`src/rtl/rev_mul8_sequencer.sv`:
```
// Sequences a shared 4x4 multiplier through four partial-product passes to form
// an unsigned 8x8 -> 16-bit product, with valid/ready handshakes on both sides.
module rev_mul8_sequencer #(
  parameter int unsigned MUL_LAT = 0
) (
  input  logic        clk,
  input  logic        rst,
  input  logic        in_valid,
  output logic        in_ready,
  input  logic [7:0]  in_a,
  input  logic [7:0]  in_b,
  output logic [3:0]  mul_a,
  output logic [3:0]  mul_b,
  output logic        mul_en,
  input  logic [7:0]  mul_p,
  output logic        res_valid,
  input  logic        res_ready,
  output logic [15:0] res_p,
  output logic        busy,
  output logic [15:0] op_cnt
);

  typedef enum logic [2:0] {
    S_IDLE,
    S_PP0,
    S_PP1,
    S_PP2,
    S_PP3,
    S_DONE
  } state_t;

  // Sub-counter value on the final cycle of a pass, when mul_p is valid.
  localparam logic LAT_LAST = (MUL_LAT != 0);

  state_t      r_state;
  state_t      w_next;
  logic [7:0]  r_a;
  logic [7:0]  r_b;
  logic [15:0] r_acc;
  logic        r_sub;
  logic [15:0] r_op_cnt;

  logic        w_accept;
  logic        w_pass_last;
  logic        w_handshake;
  logic [15:0] w_pp_term;
  logic [3:0]  w_mul_a;
  logic [3:0]  w_mul_b;
  logic        w_mul_en;

  assign w_accept    = (r_state == S_IDLE) && in_valid;
  assign w_pass_last = (r_sub == LAT_LAST);
  assign w_handshake = (r_state == S_DONE) && res_ready;

  // Nibble selection and alignment of the current partial product.
  always_comb begin
    w_mul_a   = '0;
    w_mul_b   = '0;
    w_mul_en  = 1'b0;
    w_pp_term = '0;
    unique case (r_state)
      S_PP0: begin
        w_mul_a   = r_a[3:0];
        w_mul_b   = r_b[3:0];
        w_mul_en  = 1'b1;
        w_pp_term = {8'h00, mul_p};
      end
      S_PP1: begin
        w_mul_a   = r_a[7:4];
        w_mul_b   = r_b[3:0];
        w_mul_en  = 1'b1;
        w_pp_term = {8'h00, mul_p} << 4;
      end
      S_PP2: begin
        w_mul_a   = r_a[3:0];
        w_mul_b   = r_b[7:4];
        w_mul_en  = 1'b1;
        w_pp_term = {8'h00, mul_p} << 4;
      end
      S_PP3: begin
        w_mul_a   = r_a[7:4];
        w_mul_b   = r_b[7:4];
        w_mul_en  = 1'b1;
        w_pp_term = {8'h00, mul_p} << 8;
      end
      default: ;
    endcase
  end

  always_comb begin
    w_next = r_state;
    unique case (r_state)
      S_IDLE:  if (w_accept) w_next = S_PP0;
      S_PP0:   if (w_pass_last) w_next = S_PP1;
      S_PP1:   if (w_pass_last) w_next = S_PP2;
      S_PP2:   if (w_pass_last) w_next = S_PP3;
      S_PP3:   if (w_pass_last) w_next = S_DONE;
      S_DONE:  if (res_ready) w_next = S_IDLE;
      default: w_next = S_IDLE;
    endcase
  end

  always_ff @(posedge clk) begin
    if (rst) begin
      r_state  <= S_IDLE;
      r_a      <= '0;
      r_b      <= '0;
      r_acc    <= '0;
      r_sub    <= 1'b0;
      r_op_cnt <= '0;
    end else begin
      r_state <= w_next;
      if (w_accept) begin
        r_a   <= in_a;
        r_b   <= in_b;
        r_acc <= '0;
        r_sub <= 1'b0;
      end
      if (w_mul_en) begin
        if (w_pass_last) begin
          r_acc <= r_acc + w_pp_term;
          r_sub <= 1'b0;
        end else begin
          r_sub <= 1'b1;
        end
      end
      if (w_handshake) r_op_cnt <= r_op_cnt + 16'd1;
    end
  end

  assign in_ready  = (r_state == S_IDLE);
  assign busy      = (r_state != S_IDLE);
  assign res_valid = (r_state == S_DONE);
  assign res_p     = r_acc;
  assign mul_a     = w_mul_a;
  assign mul_b     = w_mul_b;
  assign mul_en    = w_mul_en;
  assign op_cnt    = r_op_cnt;

endmodule

```
`config.mk`:
```
export PLATFORM = ihp-sg13g2
export DESIGN_NAME = rev_mul8_sequencer
export DESIGN_NICKNAME = d
export VERILOG_FILES = /design/src/rtl/rev_mul8_sequencer.sv
export SDC_FILE = /design/constraint.sdc
export NUM_CORES = 1
export LEC_CHECK = 0
export ABC_AREA = 1
export BUFFER_PORTS_ARGS = -buffer_cell sg13g2_buf_1
export CORE_ASPECT_RATIO = 0.75
export CORE_UTILIZATION = 30
export CTS_BUF_LIST = sg13g2_buf_8
export DETAILED_ROUTE_END_ITERATION = 10
export PLACE_DENSITY = 0.59
export SLEW_MARGIN = 25
export SYNTH_ARGS = -nofsm -noshare
export SYNTH_HDL_FRONTEND = slang
export SYNTH_SLANG_ARGS = --single-unit
```
`constraint.sdc`:
```
create_clock -name clk -period 2.85 [get_ports clk]
set_input_delay 0.285 -clock clk [delete_from_list [all_inputs] [get_ports clk]]
set_output_delay 0.285 -clock clk [all_outputs]
set_load 0.02 [all_outputs]
```
==> Word level (Yosys, flattened, before mapping) <==
Cells that the tools add are included.
{ "classes": {"n_eq_ne": 11, "n_addsub": 2, "n_mux": 17, "reduce_logical": 12} }
{ "ops": {"columns": ["cell", "n"], "rows": [
  ["$mux W16", 3],
  ["$pmux W16 S3", 1],
  ["$mux W3", 6],
  ["$pmux W3 S6", 1],
  ["$add A16 B1 Y16 const B", 1],
  ["$add A16 B16 Y16", 1],
  ["$pmux W4 S2", 2],
  ["$reduce_or A2 Y1", 5],
  ["$ne A2 B2 Y1 const B", 4],
  ["$eq A3 B2 Y1 const B", 2],
  ["$eq A3 B3 Y1 const B", 2],
  ["$reduce_and A6 Y1", 1],
  ["$mux W1", 4],
  ["$ne A2 B1 Y1 const B", 2],
  ["$reduce_or A4 Y1", 1],
  ["$eq A3 B1 Y1 const B", 1],
  ["$logic_not A3 Y1", 1],
  ["$reduce_bool A3 Y1", 1],
  ["$logic_and A1 B1 Y1", 2],
  ["$reduce_bool A2 Y1", 1]
]} }
{ "word_totals": {"in_bits": 28, "register_bits": 52, "output_inout_bits": 44} }

==> Logic depth before layout (Yosys ltp) <==
Gate-level depths: netlist of the first run.
{ "logic_depth": {"ltp_word": 6, "depth_mapped": 33, "depth_no_buf": 33} }

==> Worst setup path before layout of the first run <==
OpenSTA, ideal clock, no wires.
{ "synth_path": {"path_kind": "reg2reg", "start": "register r_state[0]", "end": "register r_op_cnt[15] (netlist: op_cnt[15])", "path_buffers": 0, "slack_ps": 711, "synth_period_minus_slack_ps": 2139, "stages_incl_launch_ff": 34, "arrival_time_ps": 2016, "cell_sequence": "dfrbpq_1 > inv_4 > nor3_2 > and3_2 > nand2_1 > inv_2 > nand2_1 > inv_1 > nand2_1 > inv_2 > nand2_1 > inv_2 > nand2_2 > inv_2 > nand2_1 > inv_2 > nand2_2 > inv_2 > nand2_1 > inv_2 > nand2_2 > inv_2 > nand2_1 > inv_2 > nand2_2 > inv_2 > nand2_1 > inv_2 > nand2_2 > inv_2 > nand2_2 > inv_2 > o21ai_1 > a21oi_1"} }
{ "synth_between": {"elab_chain_cells": 2} }
{ "synth_rtl": {"columns": ["element", "line", "rtl"], "rows": [
  ["start, declared", "35", "state_t r_state;"],
  ["start signal, assigned", "112", "r_state <= w_next;"],
  ["$eq A3 B3 Y1", null, null],
  ["via res_valid", "16", "output logic res_valid,"],
  ["$logic_and A1 B1 Y1", "53", "assign w_handshake = (r_state == S_DONE) && res_ready;"],
  ["end signal, assigned", "127", "if (w_handshake) r_op_cnt <= r_op_cnt + 16'd1;"],
  ["end, declared", "41", "logic [15:0] r_op_cnt;"]
]} }
The timed path passes the listed nets, and every way through them passes these cells.
A chain may end at the register's enable or synchronous reset.

==> Worst setup path in the final report of the first run <==
{ "layout_path": {"start": "register r_state[0]", "end": "register r_acc[15] (netlist: res_p[15])"} }
{ "layout_between": {"elab_chain_cells": 6} }
{ "layout_rtl": {"columns": ["element", "line", "rtl"], "rows": [
  ["$eq A3 B2 Y1", "61", "unique case (r_state)"],
  ["$reduce_or A2 Y1 (no source line)", null, null],
  ["$pmux W16 S3", "61", null],
  ["$add A16 B16 Y16", "121", "r_acc <= r_acc + w_pp_term;"],
  ["$mux W16", "120", "if (w_pass_last) begin"],
  ["$mux W16 *", "119", "if (w_mul_en) begin"],
  ["end signal, assigned", "121", null],
  ["end, declared", "39", "logic [15:0] r_acc;"]
]} }
Mark *: on every way between the ends. The rest lies on a longest branch, timed or not.

==> results.rst, run 1 <==
.. list-table::
   :header-rows: 1

   * - Metric
     - Value
   * - Status
     - complete, no violations
   * - Critical Path Fanout Max
     - 8
   * - Hold Path Stages
     - 3
   * - Pin count of the biggest net entering global routing
     - 9
   * - Final ANT Viol Nets
     - 0
   * - Clock insertion delay at the later pin of the skew report
     - around 0.18 ns
   * - Layout Skew
     - a little over 0.006 ns
   * - Detailed router's first-iteration violation count
     - 100
   * - Share of power burned in combinational logic
     - 13.6%
   * - Drc violations
     - 0
   * - Most area-consuming cells after synthesis
     - sg13g2_dfrbpq_1 47%, sg13g2_nand2_1 8.8%, sg13g2_a21oi_1 8.0%, sg13g2_o21ai_1 5.3%, sg13g2_nor2_1 4.9%
   * - Num rows
     - 30
   * - Worst slew pin tran
     - 0.300 ns
   * - WP data arrival
     - between 2 and 2.5 ns
   * - Power per standard cell area
     - approximately 260 mW/mm²
   * - Post-synthesis register bit count
     - 51
   * - Clock group share of total power
     - between 20% and 30%
   * - Most frequent cell on the critical path
     - sg13g2_nand2_2
   * - Clock Root Buffer
     - sg13g2_buf_8
   * - Ratio of routed vias to standard cells
     - approximately 5.2
   * - Most common cell after layout, fill and taps aside
     - sg13g2_buf_1
   * - Portion of the post-synthesis area used by sequential elements
     - 46.8%
   * - RePlAce Congestion
     - slightly below 0.5
   * - Die height
     - 151 µm
   * - P_sw
     - about 0.37 mW
   * - Kind of end point of the critical path
     - flop
   * - Setup repair after global routing missed its margin
     - false
   * - Type of origin of the critical path
     - flop
   * - Launch instance of the worst min-delay path
     - in_b[5]
   * - H-Tree Level Count
     - 3
   * - Number of standard cells in the layout, taps in and fillers out
     - 537
   * - Initial standard-cell utilization of the core
     - a little under a third
   * - Cell count after synthesis
     - 396
   * - Die width
     - 189 µm
   * - Core Footprint
     - between 0.015 and 0.02 mm²
   * - GRT Total Usage
     - between 5 and 6%
   * - Post-layout nets
     - between 500 and 600
   * - Final Cycle Share
     - approximately 83%
   * - Leak Pwr
     - 699 nW
   * - Post-cts hold buffer count
     - 0
   * - Seq pwr share
     - between 60% and 70%
   * - Detailed-route wire length per cell
     - 20.7 µm
   * - Tightest Hold Check Type
     - in -> reg
   * - Fraction of power spent switching nets
     - 21.7%
   * - Clock edge transition at the registers on the reported setup and hold paths
     - roughly 0.030 ns
   * - Number of antenna repair diodes
     - 0
   * - Post-cts sizing count
     - 0
   * - Register-to-register setup slack
     - ~0.48 ns
   * - Die Outline Area
     - between 0.02 and 0.03 mm²
   * - Via count
     - 2776
   * - Endpoints failing setup
     - 0
   * - Kind of critical path
     - reg -> reg
   * - Netlist Area Pre-Place
     - 0.00534 mm²
   * - Launching element of the worst setup path
     - r_state[0]
   * - Count of endpoints failing hold in the final timing report
     - 0
   * - Number of max-fanout violations in the final report
     - 0
   * - Post-DP HPWL
     - 9190 µm
   * - Final setup TNS
     - 0 ns
   * - Number of cells traversed by the worst register-to-register path
     - 25
   * - TritonCTS clock tree
     - built
   * - TritonRoute pass-1 iters
     - 4
   * - Most area-hungry cell type in the Yosys netlist
     - sg13g2_dfrbpq_1
   * - FF-to-FF Start
     - r_state[0]
   * - Grt ovf
     - 0
   * - Total Routed Length
     - ~11000 µm
   * - Slew Limit Headroom
     - 88.0%
   * - Number of buffers created by CTS
     - 9
   * - Leading cell types in the layout, fill and taps excluded
     - 88 x sg13g2_buf_1, 65 x sg13g2_nand2_1, 52 x sg13g2_inv_1
   * - Number of setup buffers added after CTS
     - 0
   * - N_taps
     - 0
   * - Final critical path time including I/O delays and setup
     - around 2.4 ns
   * - Signed area change from the synthesized netlist to the final layout
     - 21.7%
   * - Number of antenna violations at the first check in global routing
     - 0
   * - Count of max-cap constraint violations
     - 0
   * - Share of layout cells above drive strength 1
     - under 10%
   * - Maximum resistive drop on vdd
     - around 0.0057 V
   * - Internal power
     - between 1 and 1.5 mW
   * - Top-level I/O count
     - between 70 and 80
   * - Number of warnings printed during yosys synthesis
     - 1
   * - Wire length of the first global-routing pass
     - between 15000 and 20000 µm
   * - Final Max Tran Viols
     - 0
   * - Number of distinct library cells after synthesis
     - 24
   * - Peak clock frequency supported by timing
     - between 400 and 500 MHz
   * - Count of input and output buffers
     - approximately 70
   * - Placed cell count
     - roughly 520
   * - Maximum buffer depth of the clock tree
     - 2
   * - Req. time, crit path
     - a little under 3 ns
   * - Cell at the slowest stage of the critical path
     - sg13g2_dfrbpq_1
   * - Clock net sink count
     - about 50
   * - Area share of the largest cell type after synthesis
     - a little under half
   * - Via count of the first global-routing pass
     - roughly 3000
   * - Slowest stage delay, CP
     - 0.26 ns
   * - Post-Syn Area per Cell
     - 13.5 µm²
[through the flow]
stage | power [mW] | setup slack [ns] | utilization [%] | hold slack [ns] | area [µm²]
6_report | 1.71 | 0.476 | 37.3 | 0.268 | 6500
5_1_grt | 1.78 | 0.261 | 37.3 | 0.264 | 6500
4_1_cts | 1.72 | 0.526 | 37.3 | 0.258 | 6500
3_5_place_dp | 1.29 | 0.532 | 35.9 | 0.290 | 6260
3_3_place_gp | 1.28 | 0.621 | 35.9 | 0.274 | 6260
2_1_floorplan | 1.21 | 0.711 | - | 0.271 | 5700
[registers in the layout, summed over array words and instances, names as in the netlist]
register	count
op_cnt	16
r_state	3
r_b	8
res_p	16
r_a	8
[cell type report]
class | instances | area, µm²
inverters | 62 | 372
clock inverters | 5 | 27.2
fillers | 1154 | 10900
flip-flops and latches | 51 | 2500
clock buffers | 9 | 212
tie cells | 51 | 370
multi-input cells | 271 | 2380
repair buffers | 88 | 639
[path summary, 6_finish.rpt]
kind | end
hold reg to reg | op_cnt[15]
setup reg to reg | res_p[15]
hold / removal | r_b[5]
setup / recovery | res_p[15]
[metal layers]
layer | vias up | part of all wire, % | GRT usage [%] | wire (µm)
Metal3 | 28 | 47 | 9.57 | 5250
Metal2 | 1201 | 52 | 13.0 | 5780
Metal1 | 1547 | - | - | -
Metal4 | 0 | 0.83 | 0 | 92
Metal5 | - | 0 | 0 | 0
[power groups by stage]
stage	Sequential, mW	Combinational, mW	Clock, mW
after global placement	1.05	0.231	0
after global routing	1.05	0.265	0.469
final	1.05	0.232	0.428
after detailed placement	1.06	0.233	0
after CTS	1.05	0.234	0.441
after floorplan	1.06	0.151	0
[cell families after synthesis]
| group | Yosys count | share of synthesized area, % |
|---|---|---|
| XOR/XNOR | 3 | 0.816 |
| AO/OA/AOI/OAI | 87 | 15.1 |
| flip-flops | 51 | 46.8 |
| other | 1 | 0.136 |
| buffers and inverters | 73 | 8.50 |
| AND/OR/NAND/NOR | 181 | 28.6 |
[worst max-delay path, delay by kind of cell (launching register included)]
family / cells / cell delay (ns)
and+or+nand+nor: 21 / 1.57
DFF: 1 / 0.26
buffers and inverters: 2 / 0.24
AOI/OAI and AO/OA: 2 / 0.17
[cells in the mapped netlist, drive strengths merged]
master	number
nand2	80
inv	62
dfrbpq	51
a21oi	47
nor2	36
o21ai	31
nand3	21
nor3	21
buf	11
nor2b	10
a22oi	8
nand3b	6
nand2b	5
xnor2	2
a21o	1
and3	1
nand4	1
tiehi	1
xor2	1
Note: power is estimated with default switching activity, not from simulation.
==> run 2: changes to the inputs <==
- clock period: 2.85 -> 2.3 ns (I/O delays scaled with it)
==> run 2 against run 1 <==
  * Die area unchanged
  * Maximum frequency up 6.5%
  * Sequential cell count unchanged
  * Critical path type unchanged
  * Largest cell class unchanged
  * Largest power group unchanged
==> results.rst, run 2 (synthesis results as in run 1) <==
.. list-table::
   :header-rows: 1

   * - Metric
     - Value
   * - Final Cycle Share
     - between 90 and 100%
   * - Maximum resistive drop on vdd
     - approximately 0.0045 V
   * - Number of buffers created by CTS
     - 9
   * - Total Routed Length
     - 11400 µm
   * - Endpoints failing setup
     - 0
   * - Num rows
     - 30
   * - TritonCTS clock tree
     - built
   * - Share of layout cells above drive strength 1
     - between 10% and 20%
   * - Final setup TNS
     - 0 ns
   * - FF-to-FF Start
     - r_state[0]
   * - TritonRoute pass-1 iters
     - 4
   * - RePlAce Congestion
     - around 0.5
   * - Clock Root Buffer
     - sg13g2_buf_8
   * - Power per standard cell area
     - between 300 and 400 mW/mm²
   * - Detailed-route wire length per cell
     - ~21 µm
   * - Die Outline Area
     - around 0.028 mm²
   * - Via count
     - ~2800
   * - Number of cells traversed by the worst register-to-register path
     - 24
   * - Die width
     - 189 µm
   * - Kind of critical path
     - reg -> reg
   * - Final Max Tran Viols
     - 0
   * - Final ANT Viol Nets
     - 0
   * - Tightest Hold Check Type
     - in -> reg
   * - End-of-flow core utilization
     - 38.3%
   * - Count of endpoints failing hold in the final timing report
     - 0
   * - Req. time, crit path
     - about 2.3 ns
   * - Final critical path time including I/O delays and setup
     - approximately 2.2 ns
   * - Status
     - complete, no violations
   * - Detailed router's first-iteration violation count
     - approximately 150
   * - GRT Total Usage
     - approximately 5.4%
   * - Kind of end point of the critical path
     - flop
   * - Drc violations
     - 0
   * - Clock insertion delay at the later pin of the skew report
     - 0.18 ns
   * - Number of max-fanout violations in the final report
     - 0
   * - Die height
     - ~150 µm
   * - Crit Reg-Reg Endpoint
     - res_p[15]
   * - Leading cell types in the layout, fill and taps excluded
     - 102 x sg13g2_buf_1, 58 x sg13g2_nand2_1, 51 x sg13g2_inv_1, 51 x sg13g2_tiehi, 48 x sg13g2_dfrbpq_1
   * - Peak clock frequency supported by timing
     - between 400 and 500 MHz
   * - Number of antenna violations at the first check in global routing
     - 0
   * - Hold Path Stages
     - 3
   * - Launch instance of the worst min-delay path
     - in_b[4]
   * - Clock edge transition at the registers on the reported setup and hold paths
     - around 0.030 ns
   * - Initial standard-cell utilization of the core
     - a little under a third
   * - Post-layout nets
     - about 580
   * - H-Tree Level Count
     - 3
   * - WP data arrival
     - 2.28 ns
   * - Maximum buffer depth of the clock tree
     - 2
   * - Clock net sink count
     - 51
   * - Number of antenna repair diodes
     - 0
   * - Via count of the first global-routing pass
     - 2881
   * - Type of origin of the critical path
     - flop
   * - Count of max-cap constraint violations
     - 0
   * - Wire length of the first global-routing pass
     - approximately 17000 µm
   * - Min-Delay Endpoint
     - r_b[4]
   * - Top-level I/O count
     - 72
   * - Slew Limit Headroom
     - slightly below 90%
   * - Core Footprint
     - 0.0174 mm²
   * - Signed area change from the synthesized netlist to the final layout
     - 25.0%
   * - Pin count of the biggest net entering global routing
     - 9
   * - Register-to-register setup slack
     - between 0.06 and 0.07 ns
   * - Count of input and output buffers
     - 71
   * - Most common cell after layout, fill and taps aside
     - sg13g2_buf_1
   * - Critical Path Fanout Max
     - 5
   * - Ratio of routed vias to standard cells
     - 5.13
   * - Post-DP HPWL
     - approximately 9300 µm
   * - Leak Pwr
     - between 600 and 700 nW
   * - Layout Skew
     - between 0.003 and 0.004 ns
   * - N_taps
     - 0
   * - Fill cells
     - roughly 1200
   * - Grt ovf
     - 0
   * - Post-cts hold buffer count
     - 0
   * - Worst slew pin tran
     - 0.318 ns
==> run 2: changes by cell type in the layout (fill, tap and decap cells not counted), sizes merged <==
cell	change
buf	+17
==> run 2: repair_timing <==
| item | 4_1_cts | 5_1_grt |
|---|---|---|
| setup buffers | 0 | 13 |
| setup endpoints to repair | 0 | 7 |
| resized for setup | 0 | 17 |
==> run 2: where the power goes <==
| part | switching (mW) | internal (mW) | total, mW |
|---|---|---|---|
| clock network | 0.228 | 0.295 | 0.524 |
| registers | 0.0216 | 1.27 | 1.29 |
| logic | 0.205 | 0.0965 | 0.302 |
==> run 2: worst max path at each step <==
stage               start          to  slack, ns  cells past startpoint
4_1_cts        r_state[1]  op_cnt[15]       0.02                     33
5_1_grt        r_state[0]   res_p[15]      -0.06                     24
3_5_place_dp     mul_p[1]   res_p[15]       0.03                     25
3_3_place_gp   r_state[1]  op_cnt[15]       0.10                     33
2_1_floorplan  r_state[0]  op_cnt[15]       0.16                     33
6_report       r_state[0]   res_p[15]       0.07                     24
==> run 2: metrics by stage <==
step	std cells	hold WS (ns)	setup slack [ns]	total power [mW]	instance area, µm²
final	554	0.215	0.0697	2.12	6670
after global routing	554	0.205	-0.0623	2.22	6670
after CTS	541	0.202	0.0218	2.13	6530
after detailed placement	527	0.280	0.0269	1.60	6290
after global placement	527	0.273	0.103	1.59	6290
after floorplan	446	0.271	0.161	1.50	5700
==> run 2: area by class of cell <==
class | count | area (µm²) | share of cell area, %
clock buffer | 9 | 212 | 3.18
clock inverter | 5 | 27.2 | 0.408
inverter | 62 | 377 | 5.66
multi-input combinational | 271 | 2410 | 36.2
sequential | 51 | 2500 | 37.5
tie | 51 | 370 | 5.55
timing repair buffer | 105 | 767 | 11.5
==> run 2: worst max-delay path, stage by stage (launching register included) <==
cell and delay [ns]:
sg13g2_dfrbpq_2 0.22, sg13g2_inv_4 0.04, sg13g2_nor3_2 0.09, sg13g2_nand3_1 0.13, sg13g2_o21ai_1 0.19, sg13g2_nand2_2 0.10, sg13g2_nand2_2 0.05, sg13g2_nand2_2 0.06
sg13g2_nand2_2 0.05, sg13g2_nand2_2 0.08, sg13g2_nand3_1 0.07, sg13g2_nand3_1 0.12, sg13g2_nand2_2 0.06, sg13g2_nand2_2 0.07, sg13g2_nand2_2 0.04, sg13g2_nand3_1 0.09
sg13g2_nand2_1 0.07, sg13g2_nand3_1 0.09, sg13g2_nand2_1 0.06, sg13g2_nand3_1 0.10, sg13g2_nand2_1 0.07, sg13g2_nand2_1 0.05, sg13g2_nand2_1 0.04, sg13g2_nand3_1 0.07
sg13g2_a21oi_1 0.08
==> run 2: per-layer routing <==
| metal | global-route usage, % | share of wire [%] | wire [µm] | up-vias |
|---|---|---|---|---|
| Metal3 | 9.20 | 46 | 5230 | 42 |
| Metal4 | 0 | 2.2 | 247 | 0 |
| Metal5 | 0 | 0 | 0 | - |
| Metal2 | 12.9 | 52 | 5910 | 1217 |
| Metal1 | - | - | - | 1584 |
